[config.mk]
export PLATFORM = asap7
export DESIGN_NAME = gci_std_kmc_ps2_rx_frame
export DESIGN_NICKNAME = d
export VERILOG_FILES = /design/src/rtl/gci_std_kmc_pkg.sv /design/src/rtl/gci_std_kmc_ps2_filter.sv /design/src/rtl/gci_std_kmc_ps2_rx_frame.sv
export SDC_FILE = /design/constraint.sdc
export NUM_CORES = 1
export LEC_CHECK = 0
export BUFFER_PORTS_ARGS = -buffer_cell BUFx2_ASAP7_75t_R
export CAP_MARGIN = 20
export CELL_PAD_IN_SITES_DETAIL_PLACEMENT = 0
export CELL_PAD_IN_SITES_GLOBAL_PLACEMENT = 1
export CORE_ASPECT_RATIO = 0.7
export CORE_MARGIN = 1
export CORE_UTILIZATION = 45
export CORNER = TC
export CTS_BUF_LIST = BUFx16f_ASAP7_75t_R
export DETAILED_ROUTE_END_ITERATION = 8
export PLACE_DENSITY_LB_ADDON = 0.08
export SLEW_MARGIN = 20
export SYNTH_ARGS = -nofsm -noshare
export SYNTH_HDL_FRONTEND = slang
export SYNTH_SLANG_ARGS = --single-unit
[constraint.sdc]
# times in ps, capacitances in fF
create_clock -name iCLOCK -period 1097 [get_ports iCLOCK]
set_input_delay 54.85 -clock iCLOCK [delete_from_list [all_inputs] [get_ports iCLOCK]]
set_output_delay 54.85 -clock iCLOCK [all_outputs]
set_load 5 [all_outputs]
[src/rtl/gci_std_kmc_pkg.sv]
// gci_std_kmc_pkg: shared PS/2 receiver state encoding and 50 MHz timing defaults
package gci_std_kmc_pkg;
  typedef enum logic [1:0] {L_PS2_IDLE, L_PS2_DATA, L_PS2_PARITY, L_PS2_STOP} ps2_state_t;
  localparam int L_FILTER_CYCLES_50MHZ = 1250;
  localparam int L_TIMEOUT_CYCLES_50MHZ = 100000;
endpackage

[src/rtl/gci_std_kmc_ps2_filter.sv]
// gci_std_kmc_ps2_filter: two-flop synchroniser plus stability counter for one PS/2 line
module gci_std_kmc_ps2_filter #(
  parameter int P_FILTER_CYCLES = 1250
) (
  input  logic iCLOCK,
  input  logic inRESET,
  input  logic iIN,
  output logic oOUT
);
  logic [1:0] sync_q, sync_d;
  logic out_q, out_d;
  logic [15:0] cnt_q, cnt_d;
  logic diff;
  assign diff = sync_q[1] != out_q;
  assign oOUT = out_q;
  // output follows the synchronised level only after it has differed for P_FILTER_CYCLES cycles
  always_comb begin
    sync_d = {sync_q[0], iIN};
    cnt_d = diff ? cnt_q + 16'd1 : 16'd0;
    out_d = out_q;
    if (diff && cnt_q == 16'(P_FILTER_CYCLES - 1)) begin
      out_d = sync_q[1];
      cnt_d = 16'd0;
    end
  end
  // idle PS/2 lines are high, so everything resets to 1
  always_ff @(posedge iCLOCK or negedge inRESET) begin
    if (!inRESET) begin
      sync_q <= 2'b11;
      out_q <= 1'b1;
      cnt_q <= 16'd0;
    end else begin
      sync_q <= sync_d;
      out_q <= out_d;
      cnt_q <= cnt_d;
    end
  end
endmodule

[src/rtl/gci_std_kmc_ps2_rx_frame.sv]
// gci_std_kmc_ps2_rx_frame: PS/2 device-to-host frame decoder with FWFT byte FIFO
module gci_std_kmc_ps2_rx_frame
  import gci_std_kmc_pkg::*;
#(
  parameter int P_FILTER_CYCLES = L_FILTER_CYCLES_50MHZ,
  parameter int P_TIMEOUT_CYCLES = L_TIMEOUT_CYCLES_50MHZ,
  parameter int P_FIFO_AW = 2
) (
  input  logic               iCLOCK,
  input  logic               inRESET,
  input  logic               iCLEAR,
  input  logic               iPS2_CLOCK,
  input  logic               iPS2_DATA,
  output logic               oRX_VALID,
  output logic [7:0]         oRX_DATA,
  input  logic               iRX_READY,
  output logic [P_FIFO_AW:0] oFIFO_COUNT,
  output logic               oBUSY,
  output logic               oERR_FRAME,
  output logic               oERR_PARITY,
  output logic               oERR_TIMEOUT,
  output logic               oERR_OVERFLOW
);
  localparam int L_DEPTH = 2 ** P_FIFO_AW;
  localparam int L_TW = ($clog2(P_TIMEOUT_CYCLES) > 17) ? $clog2(P_TIMEOUT_CYCLES) : 17;
  logic fclk, fdat, fall;
  logic clk_d1_q;
  ps2_state_t state_q, state_d;
  logic [2:0] bit_q, bit_d;
  logic [7:0] shift_q, shift_d;
  logic par_q, par_d;
  logic [L_TW-1:0] tmo_q, tmo_d;
  logic err_frame_q, err_frame_d, err_parity_q, err_parity_d;
  logic err_timeout_q, err_timeout_d, err_overflow_q, err_overflow_d;
  logic [7:0] mem_q [L_DEPTH];
  logic [7:0] mem_d [L_DEPTH];
  logic [P_FIFO_AW-1:0] wp_q, wp_d, rp_q, rp_d;
  logic [P_FIFO_AW:0] cnt_q, cnt_d;
  logic push, pop, full, wr;
  gci_std_kmc_ps2_filter #(.P_FILTER_CYCLES(P_FILTER_CYCLES)) u_clk_filter (
    .iCLOCK(iCLOCK), .inRESET(inRESET), .iIN(iPS2_CLOCK), .oOUT(fclk)
  );
  gci_std_kmc_ps2_filter #(.P_FILTER_CYCLES(P_FILTER_CYCLES)) u_dat_filter (
    .iCLOCK(iCLOCK), .inRESET(inRESET), .iIN(iPS2_DATA), .oOUT(fdat)
  );
  assign fall = clk_d1_q & ~fclk;
  assign oRX_VALID = cnt_q != '0;
  assign oRX_DATA = oRX_VALID ? mem_q[rp_q] : 8'h00;
  assign oFIFO_COUNT = cnt_q;
  assign oBUSY = state_q != L_PS2_IDLE;
  assign oERR_FRAME = err_frame_q;
  assign oERR_PARITY = err_parity_q;
  assign oERR_TIMEOUT = err_timeout_q;
  assign oERR_OVERFLOW = err_overflow_q;
  assign pop = oRX_VALID & iRX_READY;
  assign full = cnt_q == (P_FIFO_AW + 1)'(L_DEPTH);
  // frame decode on filtered clock falls, inter-bit timeout, FIFO update; iCLEAR overrides all
  always_comb begin
    state_d = state_q;
    bit_d = bit_q;
    shift_d = shift_q;
    par_d = par_q;
    tmo_d = (state_q == L_PS2_IDLE) ? '0 : tmo_q + 1'b1;
    push = 1'b0;
    err_frame_d = 1'b0;
    err_parity_d = 1'b0;
    err_timeout_d = 1'b0;
    if (fall) begin
      tmo_d = '0;
      case (state_q)
        L_PS2_IDLE: begin
          err_frame_d = fdat;
          state_d = fdat ? L_PS2_IDLE : L_PS2_DATA;
          bit_d = 3'd0;
        end
        L_PS2_DATA: begin
          shift_d = {fdat, shift_q[7:1]};
          bit_d = bit_q + 3'd1;
          state_d = (bit_q == 3'd7) ? L_PS2_PARITY : L_PS2_DATA;
        end
        L_PS2_PARITY: begin
          par_d = fdat;
          state_d = L_PS2_STOP;
        end
        default: begin
          state_d = L_PS2_IDLE;
          err_frame_d = ~fdat;
          err_parity_d = fdat & ~^{shift_q, par_q};
          push = fdat & ^{shift_q, par_q};
        end
      endcase
    end else if (state_q != L_PS2_IDLE && tmo_q == L_TW'(P_TIMEOUT_CYCLES - 1)) begin
      state_d = L_PS2_IDLE;
      err_timeout_d = 1'b1;
      tmo_d = '0;
    end
    wr = push & (~full | pop);
    err_overflow_d = push & full & ~pop;
    mem_d = mem_q;
    if (wr) mem_d[wp_q] = shift_q;
    wp_d = wp_q + P_FIFO_AW'(wr);
    rp_d = rp_q + P_FIFO_AW'(pop);
    cnt_d = cnt_q + (P_FIFO_AW + 1)'(wr) - (P_FIFO_AW + 1)'(pop);
    if (iCLEAR) begin
      state_d = L_PS2_IDLE;
      tmo_d = '0;
      wp_d = '0;
      rp_d = '0;
      cnt_d = '0;
      err_frame_d = 1'b0;
      err_parity_d = 1'b0;
      err_timeout_d = 1'b0;
      err_overflow_d = 1'b0;
    end
  end
  // state, FIFO and registered error pulses
  always_ff @(posedge iCLOCK or negedge inRESET) begin
    if (!inRESET) begin
      clk_d1_q <= 1'b1;
      state_q <= L_PS2_IDLE;
      bit_q <= 3'd0;
      shift_q <= 8'h00;
      par_q <= 1'b0;
      tmo_q <= '0;
      err_frame_q <= 1'b0;
      err_parity_q <= 1'b0;
      err_timeout_q <= 1'b0;
      err_overflow_q <= 1'b0;
      mem_q <= '{default: 8'h00};
      wp_q <= '0;
      rp_q <= '0;
      cnt_q <= '0;
    end else begin
      clk_d1_q <= fclk;
      state_q <= state_d;
      bit_q <= bit_d;
      shift_q <= shift_d;
      par_q <= par_d;
      tmo_q <= tmo_d;
      err_frame_q <= err_frame_d;
      err_parity_q <= err_parity_d;
      err_timeout_q <= err_timeout_d;
      err_overflow_q <= err_overflow_d;
      mem_q <= mem_d;
      wp_q <= wp_d;
      rp_q <= rp_d;
      cnt_q <= cnt_d;
    end
  end
endmodule

* After elaboration in Yosys (flattened, before gate mapping)
Cells that the tools add are included.
** Word-level totals
- Register bits :: 113
- Logic and storage cells :: 110
** Operators by class
- Add/subtract/negate cells :: 8
- Order comparisons :: 3
- Equality and inequality tests :: 9
- Mux-type cells :: 37
- Bitwise operators :: 14
- Reductions and logical operators :: 16
** Operators by type and width (count)
- 17-bit 2-to-1 mux :: 4
- 16-bit 2-to-1 mux :: 4
- 16-bit by 1-bit adder with 16-bit output, second input constant :: 2
- 32-bit bitwise mux :: 1
- 16-bit by 11-bit equality test with 1-bit output, second input constant :: 2
- 8-bit 2-to-1 mux :: 4
- 17-bit by 1-bit adder with 17-bit output, second input constant :: 1
- 17-bit equality test, second input constant :: 1
- 8-bit binary-select mux with 2-bit select :: 1
- 8-bit demux with 2-bit select :: 1
- 1-bit 2-to-1 mux :: 12
- 2-bit 2-to-1 mux :: 6
- 9-bit XNOR reduction :: 1
- 9-bit parity :: 1
- 1-bit AND :: 7
- 3-bit equality test, second input constant :: 2
- 3-bit >= comparator, second input constant :: 2
- 2-bit inverter with 3-bit output :: 2
- 2-bit one-hot mux with 3 select lines :: 1
- 3-bit one-hot mux with 2 select lines :: 1
- 2-bit AND reduction :: 3
- 3-bit nonzero test :: 2
- 2-bit by 1-bit adder with 2-bit output :: 2
- 1-bit logical AND :: 4
- other kinds (15) :: 20

* Longest topological paths before layout
Gate-level depths: netlist of the first run.
- Depth after elaboration :: 8
- Depth in mapped cells :: 12
- Depth with buffers taken out :: 10

* Modules after synthesis
From an unflattened synthesis of the first run, not the netlist that was laid out.
** Unflattened totals
- Cell total of the unflattened synthesis :: 566
- Area total of the unflattened synthesis :: 86.241 µm²
** Modules (own cells, without submodules)
- gci_std_kmc_ps2_rx_frame :: times used 1, cells each 396, area an instance 59.122 µm², sequential area each 28.431 µm²
- gci_std_kmc_ps2_filter :: times used 2, cells each 85, area an instance 13.559 µm², sequential area each 7.203 µm²

* Worst setup path before layout of the first run
Ideal clock, no wire load.
- Path kind :: register to register
- From :: reg shift_q[5]
- To :: reg cnt_q[2] (netlist: oFIFO_COUNT[2])
- Setup time :: 18.9 ps
- Data arrival time :: 407.3 ps
- Required time :: 1078.1 ps
- Path slack :: 670.9 ps
- Stages on the path, launching flop included :: 13
- Path buffers :: 2
- Clock period less this slack :: 426.1 ps
- Cell sequence :: DFFASRHQNx1 BUFx2 XNOR2x2 XNOR2x2 XNOR2x2 XNOR2x2 BUFx2 AND3x1 NOR2x1 FAx1 XNOR2x2 XNOR2x2 AND2x2
** Between the ends
- Cells in the longest elaborated chain, start to end :: 8
** Ends and longest elaborated chain
- from (decl) :: line gci_std_kmc_ps2_rx_frame.sv:30 : logic [7:0] shift_q, shift_d;
- from (signal assigned) :: line gci_std_kmc_ps2_rx_frame.sv:137 : shift_q <= shift_d;
- 9-bit parity :: line gci_std_kmc_ps2_rx_frame.sv:89 : push = fdat & ^{shift_q, par_q};
- 1-bit AND :: line gci_std_kmc_ps2_rx_frame.sv:89
- 1-bit 2-to-1 mux :: line gci_std_kmc_ps2_rx_frame.sv:70 : case (state_q)
- 1-bit 2-to-1 mux :: line gci_std_kmc_ps2_rx_frame.sv:68 : if (fall) begin
- 1-bit AND :: line gci_std_kmc_ps2_rx_frame.sv:97 : wr = push & (~full | pop);
- 3-bit by 1-bit adder with 3-bit output :: line gci_std_kmc_ps2_rx_frame.sv:103 : cnt_d = cnt_q + (P_FIFO_AW + 1)'(wr) - (P_FIFO_AW + 1)'(pop);
- 3-bit by 1-bit subtractor with 3-bit output :: line gci_std_kmc_ps2_rx_frame.sv:103
- 3-bit 2-to-1 mux :: line gci_std_kmc_ps2_rx_frame.sv:104 : if (iCLEAR) begin
- net cnt_d[2] :: line gci_std_kmc_ps2_rx_frame.sv:38 : logic [P_FIFO_AW:0] cnt_q, cnt_d;
- to (signal assigned) :: line gci_std_kmc_ps2_rx_frame.sv:147 : cnt_q <= cnt_d;
- to (decl) :: line gci_std_kmc_ps2_rx_frame.sv:38
The timed path passes the listed nets, and every way through them passes these cells.
A chain may end at the register's enable or synchronous reset.

* Final worst setup path of the first run
- From :: reg shift_q[3]
- To :: reg cnt_q[2] (netlist: oFIFO_COUNT[2])
Same word-level chain as after synthesis.

==> metrics.md, run 1 <==
| Metric | Value |
|---|---|
| Iteration-0 DRC count of the detailed router | 187 |
| Die height | between 10 and 15 um |
| Final hold violation count | 0 |
| WS Path Type | flip-flop to flip-flop |
| Worst EP required | approximately 1100 ps |
| Power density over the cells | between 3000 and 4000 nW/um^2 |
| Area growth, synth to finish | 15.4% |
| GPL Wtd Cong | about 0.58 |
| Top FF cell, synth | DFFASRHQNx1 |
| Vias in the first global route | about 5000 |
| HP Class | primary input to flip-flop |
| Worst hold path stage count | 2 |
| Instance count of the mapped netlist | 564 |
| CTS buffer count | 17 |
| Max clock buf depth | 2 |
| Peak supply drop | 1.95 mV |
| Slew at the pin with the worst max-slew slack | between 200 and 250 ps |
| Post-synthesis compound-gate area fraction | a little over an eighth |
| Die ar. | approximately 250 um^2 |
| Startpoint types | flip-flop |
| Util after Layout | a little over half |
| Leakage | 0.0730 uW |
| Yosys cell types | 26 |
| First-pass GRT wire length | roughly 2.5 mm |
| Tmin final | 487 ps |
| H-tree levels | 4 |
| Clock sink total | between 100 and 150 |
| Crit-path max FO | 39 |
| Setup Skew | 13.0 ps |
| Relative slew slack | between 30% and 40% |
| Largest family of logic cells by synthesized area | simple AND/OR/NAND/NOR gates |
| Area share of the largest cell type after synthesis | approximately half |
| Max Cap Violations | 0 |
| M2 WL | 745 um |
| Largest net degree at the start of global routing | 58 |
| Most frequent cells in the layout | 113 x DFFASRHQNx1, 113 x TIEHIx1, 59 x AND3x1, 57 x INVx1, 55 x NAND2x1 |
| DR vias/cell | 7.19 |
| Max Freq | 2050 MHz |
| Clock slew at reported path FFs | approximately 11 ps |
| Adder-cell share of the synthesized area | less than 1% |
| DR WL/cell | 2.02 um |
| PortBufs | 22 |
| Critical path arrival | ~520 ps |
| Layout cell share with drive strength beyond 1 | 21.1% |
| Register area share after synthesis | slightly above 50% |
| Grt total ovfl | 0 |
| Post-synth top area cell | DFFASRHQNx1 |
| Kind of end point of the critical path | flip-flop |
| DRC | 0 |
| Wire length on M3 | 684 um |
| Final period utilization | between 40% and 50% |
| CTS tree | built |
| Fin Hold WS | 7.60 ps |
| Ys Warns | 1 |
| Reg area | approximately 43 um^2 |
| Min setup slack post-route | between 600 and 700 ps |
| CTS root buf | BUFx16f |
| Post-synth design cell area | 85.2 um^2 |
| Hold buffers post-CTS | 2 |
| Die width | around 18 um |
| Max-slew violations | 0 |
| Final setup viols | 0 |
| Core area | about 190 um^2 |
| Setup Fix Bufs, Post-CTS | 0 |
| M4 WL post-DR | ~130 um |
| Yosys reg bits | 113 |
| Place WS | 619 ps |
| Total number of placement rows | 42 |
| GRT Total Usage | roughly 8% |
| Post-CTS sizing | 0 |
| RSZ-0062 raised after global routing | no |
| Drt total wl | around 1.6 mm |
| Post-synth ARST share | 100% |
| NumNets Final | 696 |
| ANT cells | 0 |
| Fin Setup TNS | 0 ps |
| Simple-gate share of the synthesized area | 26.3% |
| Drt pass-1 iters | 3 |
| Area of the multi-input gates | 37.5 um^2 |
| Top cells by area, synth | DFFASRHQNx1 50%, AND3x1 6.1%, NAND2x1 5.6%, AOI21x1 5.6%, AND4x1 4.7% |
| Clock latency on the worst-skew pair | between 60 and 70 ps |
| Syn Area/Cell | ~0.15 um^2 |
| Reg2Reg Depth | 10 |
| Initial core utilization | 45.8% |
| I/O pin count | 23 |
| Routed via count | 5639 |
| Final antenna-violating net count | 0 |
| Post-detail-place hpwl | ~1.1 mm |
| XOR/XNOR share of the synthesized area | 4.33% |
| Fillcell total | between 900 and 1000 |
| Status | completed |
registers in the layout, summed over array words and instances, names as in the netlist, 2 cells and up:
register             count
rp_q                     2
u_dat_filter.cnt_q      16
u_clk_filter.cnt_q      16
state_q                  2
wp_q                     2
bit_q                    3
mem_q                   32
u_clk_filter.sync_q      2
oFIFO_COUNT              3
tmo_q                   17
shift_q                  8
u_dat_filter.sync_q      2
report_power, final:
| group | leakage, uW | internal (uW) | switching (uW) |
|---|---|---|---|
| sequential | 0.0183 | 83.5 | 3.62 |
| clock | 0.00936 | 108 | 57.8 |
| combinational | 0.0453 | 30.8 | 40.5 |
| total | 0.0730 | 222 | 102 |
metal layers:
| layer | global-route usage, % | part of all wire (%) | vias to the layer above |
|---|---|---|---|
| M1 | - | - | 2087 |
| M2 | 22.3 | 47 | 3257 |
| M3 | 13.6 | 43 | 270 |
| M4 | 2.74 | 8.1 | 25 |
| M5 | 1.54 | 1.4 | 0 |
| M6 | 0 | 0 | 0 |
| M7 | 0 | 0 | - |
cell usage after synthesis, types with 3 or more instances:
| master | count |
|---|---|
| OA211x2 | 16 |
| OR4x1 | 14 |
| AND5x1 | 3 |
| AOI21x1 | 41 |
| INVx1 | 55 |
| OR5x1 | 8 |
| OR3x1 | 25 |
| DFFASRHQNx1 | 113 |
| AND2x2 | 19 |
| AO31x2 | 4 |
| OAI21x1 | 12 |
| AND4x1 | 39 |
| NAND2x1 | 55 |
| BUFx2 | 32 |
| OR2x2 | 14 |
| XNOR2x2 | 11 |
| NOR2x1 | 4 |
| AO21x1 | 7 |
| AND3x1 | 59 |
| OA21x2 | 16 |
| XOR2x2 | 12 |
kinds of logic after synthesis:
kind of cell	after synthesis
compound gates	96
xor+xnor	23
fa+ha+maj	1
buf+inv	88
flops	113
other cells	1
simple gates	242
stage by stage:
step	total power, uW	area [um^2]	cells
after global placement	160	92.0	752
after CTS	327	98.4	784
after floorplan	144	90.1	676
after detailed placement	160	92.0	752
final	324	98.4	784
after global routing	335	98.4	784
final cells by class:
| class | count | share of cell area [%] |
|---|---|---|
| repair buffers | 27 | 2.06 |
| clock buffers | 17 | 5.54 |
| well taps | 84 | 2.49 |
| flip-flops and latches | 113 | 43.5 |
| inverters | 55 | 2.45 |
| tie cells | 113 | 5.02 |
| clock inverters | 13 | 0.771 |
| multi-input cells | 362 | 38.1 |
critical path: stages (launching register included):
cell         delay, ps
DFFASRHQNx1         82
XNOR2x2             46
XNOR2x2             29
XNOR2x2             37
XNOR2x2             81
AND3x1              44
NOR2x1              18
FAx1                31
XNOR2x2             42
XNOR2x2             28
AND2x2              19
path summary, 6_finish.rpt:
kind / from / to / slack (ps)
min in group asynchronous: inRESET / oFIFO_COUNT[2] / 18
max in group asynchronous: inRESET / tmo_q[7] / 921
max reg2reg: shift_q[3] / oFIFO_COUNT[2] / 610
min: iPS2_CLOCK / u_clk_filter.sync_q[0] / 8
max: shift_q[3] / oFIFO_COUNT[2] / 610
min reg2reg: u_dat_filter.sync_q[0] / u_dat_filter.sync_q[1] / 35
No activity file was read; power rests on OpenSTA's default activity.
==> run 2: changes to the inputs <==
clock period = 500 ps   (was 1097 ps; I/O delays follow)
==> run 2 against run 1 <==
- worst setup slack worse by 540 ps
- combinational power up 120%
- sequential share of layout area down 0.39 points
- power up 130%
- utilization up 0.48 points
- cell count up 1.0%
- register-to-register slack worse by 540 ps
- non-clock buffer count up 6
- worst hold slack worse by 7.5 ps
- critical path type unchanged
- largest cell class unchanged
- highest routed layer unchanged
==> metrics.md, run 2 (same netlist as run 1, synthesis figures left out) <==
| Metric | Value |
|---|---|
| Final setup viols | 0 |
| Cell Chain, Critical Path | XNOR2x2, XNOR2x2, XNOR2x2, XOR2x2, OR4x1, AO21x1, FAx1, XNOR2x2, XNOR2x2, AND2x2 |
| RSZ-0062 raised after global routing | no |
| Die height | about 14 um |
| I/O pin count | 23 |
| CTS buffer count | 17 |
| Die ar. | between 200 and 250 um^2 |
| Most frequent cells in the layout | 113 x DFFASRHQNx1, 113 x TIEHIx1, 59 x AND3x1, 55 x INVx1, 55 x NAND2x1 |
| Place WS | between 70 and 80 ps |
| Iteration-0 DRC count of the detailed router | ~150 |
| Critical path's largest stage delay | roughly 83 ps |
| Slowest-stage cell, CP | DFFASRHQNx1 |
| Final hold violation count | 0 |
| DR WL/cell | between 2 and 2.5 um |
| Cell depth of the worst setup path | 10 |
| Setup Skew | ~5.6 ps |
| HP Class | primary input to async pin |
| First-pass GRT wire length | between 2 and 3 mm |
| Kind of end point of the critical path | flip-flop |
| ANT cells | 0 |
| Clock slew at reported path FFs | about 12 ps |
| Final period utilization | a little under nine tenths |
| Global Route M3 Usage | 14.5% |
| Reg2reg end | oFIFO_COUNT[2] |
| GPL Wtd Cong | about 0.55 |
| Die width | about 18 um |
| Crit Reg-Reg Startpoint | shift_q[3] |
| Layout cell share with drive strength beyond 1 | ~22% |
| Clock latency on the worst-skew pair | roughly 60 ps |
| CTS tree | built |
| Fin Setup TNS | 0 ps |
| Min setup slack post-route | roughly 70 ps |
| DR vias/cell | approximately 7.3 |
| Leakage | between 0.07 and 0.08 uW |
| Number of flip-flops in the largest register | 32 |
| DRC | 0 |
| Vias in the first global route | slightly above 5000 |
| GRT Total Usage | 8.42% |
| CP top delay family | XOR/XNOR gates |
| H-tree levels | 4 |
| Drt pass-1 iters | 4 |
| Relative slew slack | approximately 28% |
| Area growth, synth to finish | 16.5% |
| Final antenna-violating net count | 0 |
| FF-to-FF setup slack | about 70 ps |
| Biggest regs | mem_q (32), tmo_q (17) |
| WS Path Type | flip-flop to flip-flop |
| Max Cap Violations | 0 |
| Post-CTS sizing | 0 |
| Reg2Reg Depth | 10 |
| Worst EP required | roughly 540 ps |
| NumNets Final | roughly 700 |
| CTS root buf | BUFx16f |
| Register with the most flip-flops | mem_q |
| Initial core utilization | a little under half |
| Clock sink total | approximately 110 |
| Post-detail-place hpwl | roughly 1.1 mm |
| Max clock buf depth | 2 |
| Slew at the pin with the worst max-slew slack | 232 ps |
| Status | completed |
| Max Freq | around 2300 MHz |
| Peak supply drop | around 6.3 mV |
| PortBufs | 22 |
| Grt M2 use | 22.6% |
| Grt total ovfl | 0 |
| Core area | around 190 um^2 |
| Critical path arrival | 469 ps |
| Crit-path max FO | 7 |
| Drt total wl | around 1.7 mm |
| Max-slew violations | 0 |
| Gr busiest metal | M2 |
| Power density over the cells | about 7400 nW/um^2 |
| M4 Resource Use GR | 2.54% |
| Largest net degree at the start of global routing | 67 |
| Total number of placement rows | 42 |
| CP bufs+invs | 0 |
| Routed via count | a little under 6000 |
| Tmin final | around 430 ps |
| Startpoint types | flip-flop |
| Critical Path Most Common Cell | XNOR2x2 |
==> run 2: worst max-delay path by stage <==
stage	start	to	slack, ps
floorplan	shift_q[5]	oFIFO_COUNT[2]	74
global placement	shift_q[5]	oFIFO_COUNT[2]	79
detailed placement	shift_q[5]	oFIFO_COUNT[2]	75
CTS	shift_q[5]	oFIFO_COUNT[2]	71
global route	shift_q[5]	oFIFO_COUNT[2]	59
finish	shift_q[3]	oFIFO_COUNT[2]	70
==> run 2: stage by stage <==
stage	instances	hold WS [ps]	cell area [um^2]	utilization (%)	power, uW
floorplan	676	-1.67	90.1	-	317
global route	792	3.54	99.3	53.3	755
detailed placement	753	30.5	92.2	49.5	354
global placement	753	30.6	92.2	49.5	353
CTS	792	0.414	99.3	53.3	738
finish	792	0.125	99.3	53.3	734
==> run 2: metal layers <==
| metal | wire [um] | vias to the layer above | share of wire, % |
|---|---|---|---|
| M7 | 0 | - | 0 |
| M6 | 0 | 0 | 0 |
| M5 | 28 | 0 | 1.7 |
| M4 | 132 | 33 | 8.0 |
| M3 | 729 | 316 | 44 |
| M2 | 761 | 3340 | 46 |
| M1 | - | 2101 | - |
==> run 2: what timing repair did <==
action / 4_1_cts / 5_1_grt
hold buffers: 7 / 0
setup buffers: 0 / 0
hold endpoints to repair: 4 / 0
==> run 2: power by group <==
group          switching [uW]  leakage [uW]  internal (uW)
Clock                     141       0.00992            242
Sequential               9.11        0.0183            183
Combinational            89.8        0.0460           68.3
Total                     240        0.0742            494
==> run 2: worst register-to-register path, stage delays in order, from the launching register on <==
cell         delay [ps]
DFFASRHQNx1          83
XNOR2x2              47
XNOR2x2              29
XNOR2x2              38
XOR2x2               36
OR4x1                39
AO21x1               25
FAx1                 25
XNOR2x2              42
XNOR2x2              28
AND2x2               19
==> run 2: area by class of cell <==
| class | instances | area, um^2 |
|---|---|---|
| Fill cell | 968 | 86.9 |
| Sequential cell | 113 | 42.8 |
| Multi-Input combinational cell | 362 | 37.5 |
| Clock buffer | 17 | 5.45 |
| Tie cell | 113 | 4.94 |
| Timing Repair Buffer | 33 | 2.54 |
| Tap cell | 84 | 2.45 |
| Inverter | 55 | 2.41 |
| Clock inverter | 15 | 1.14 |
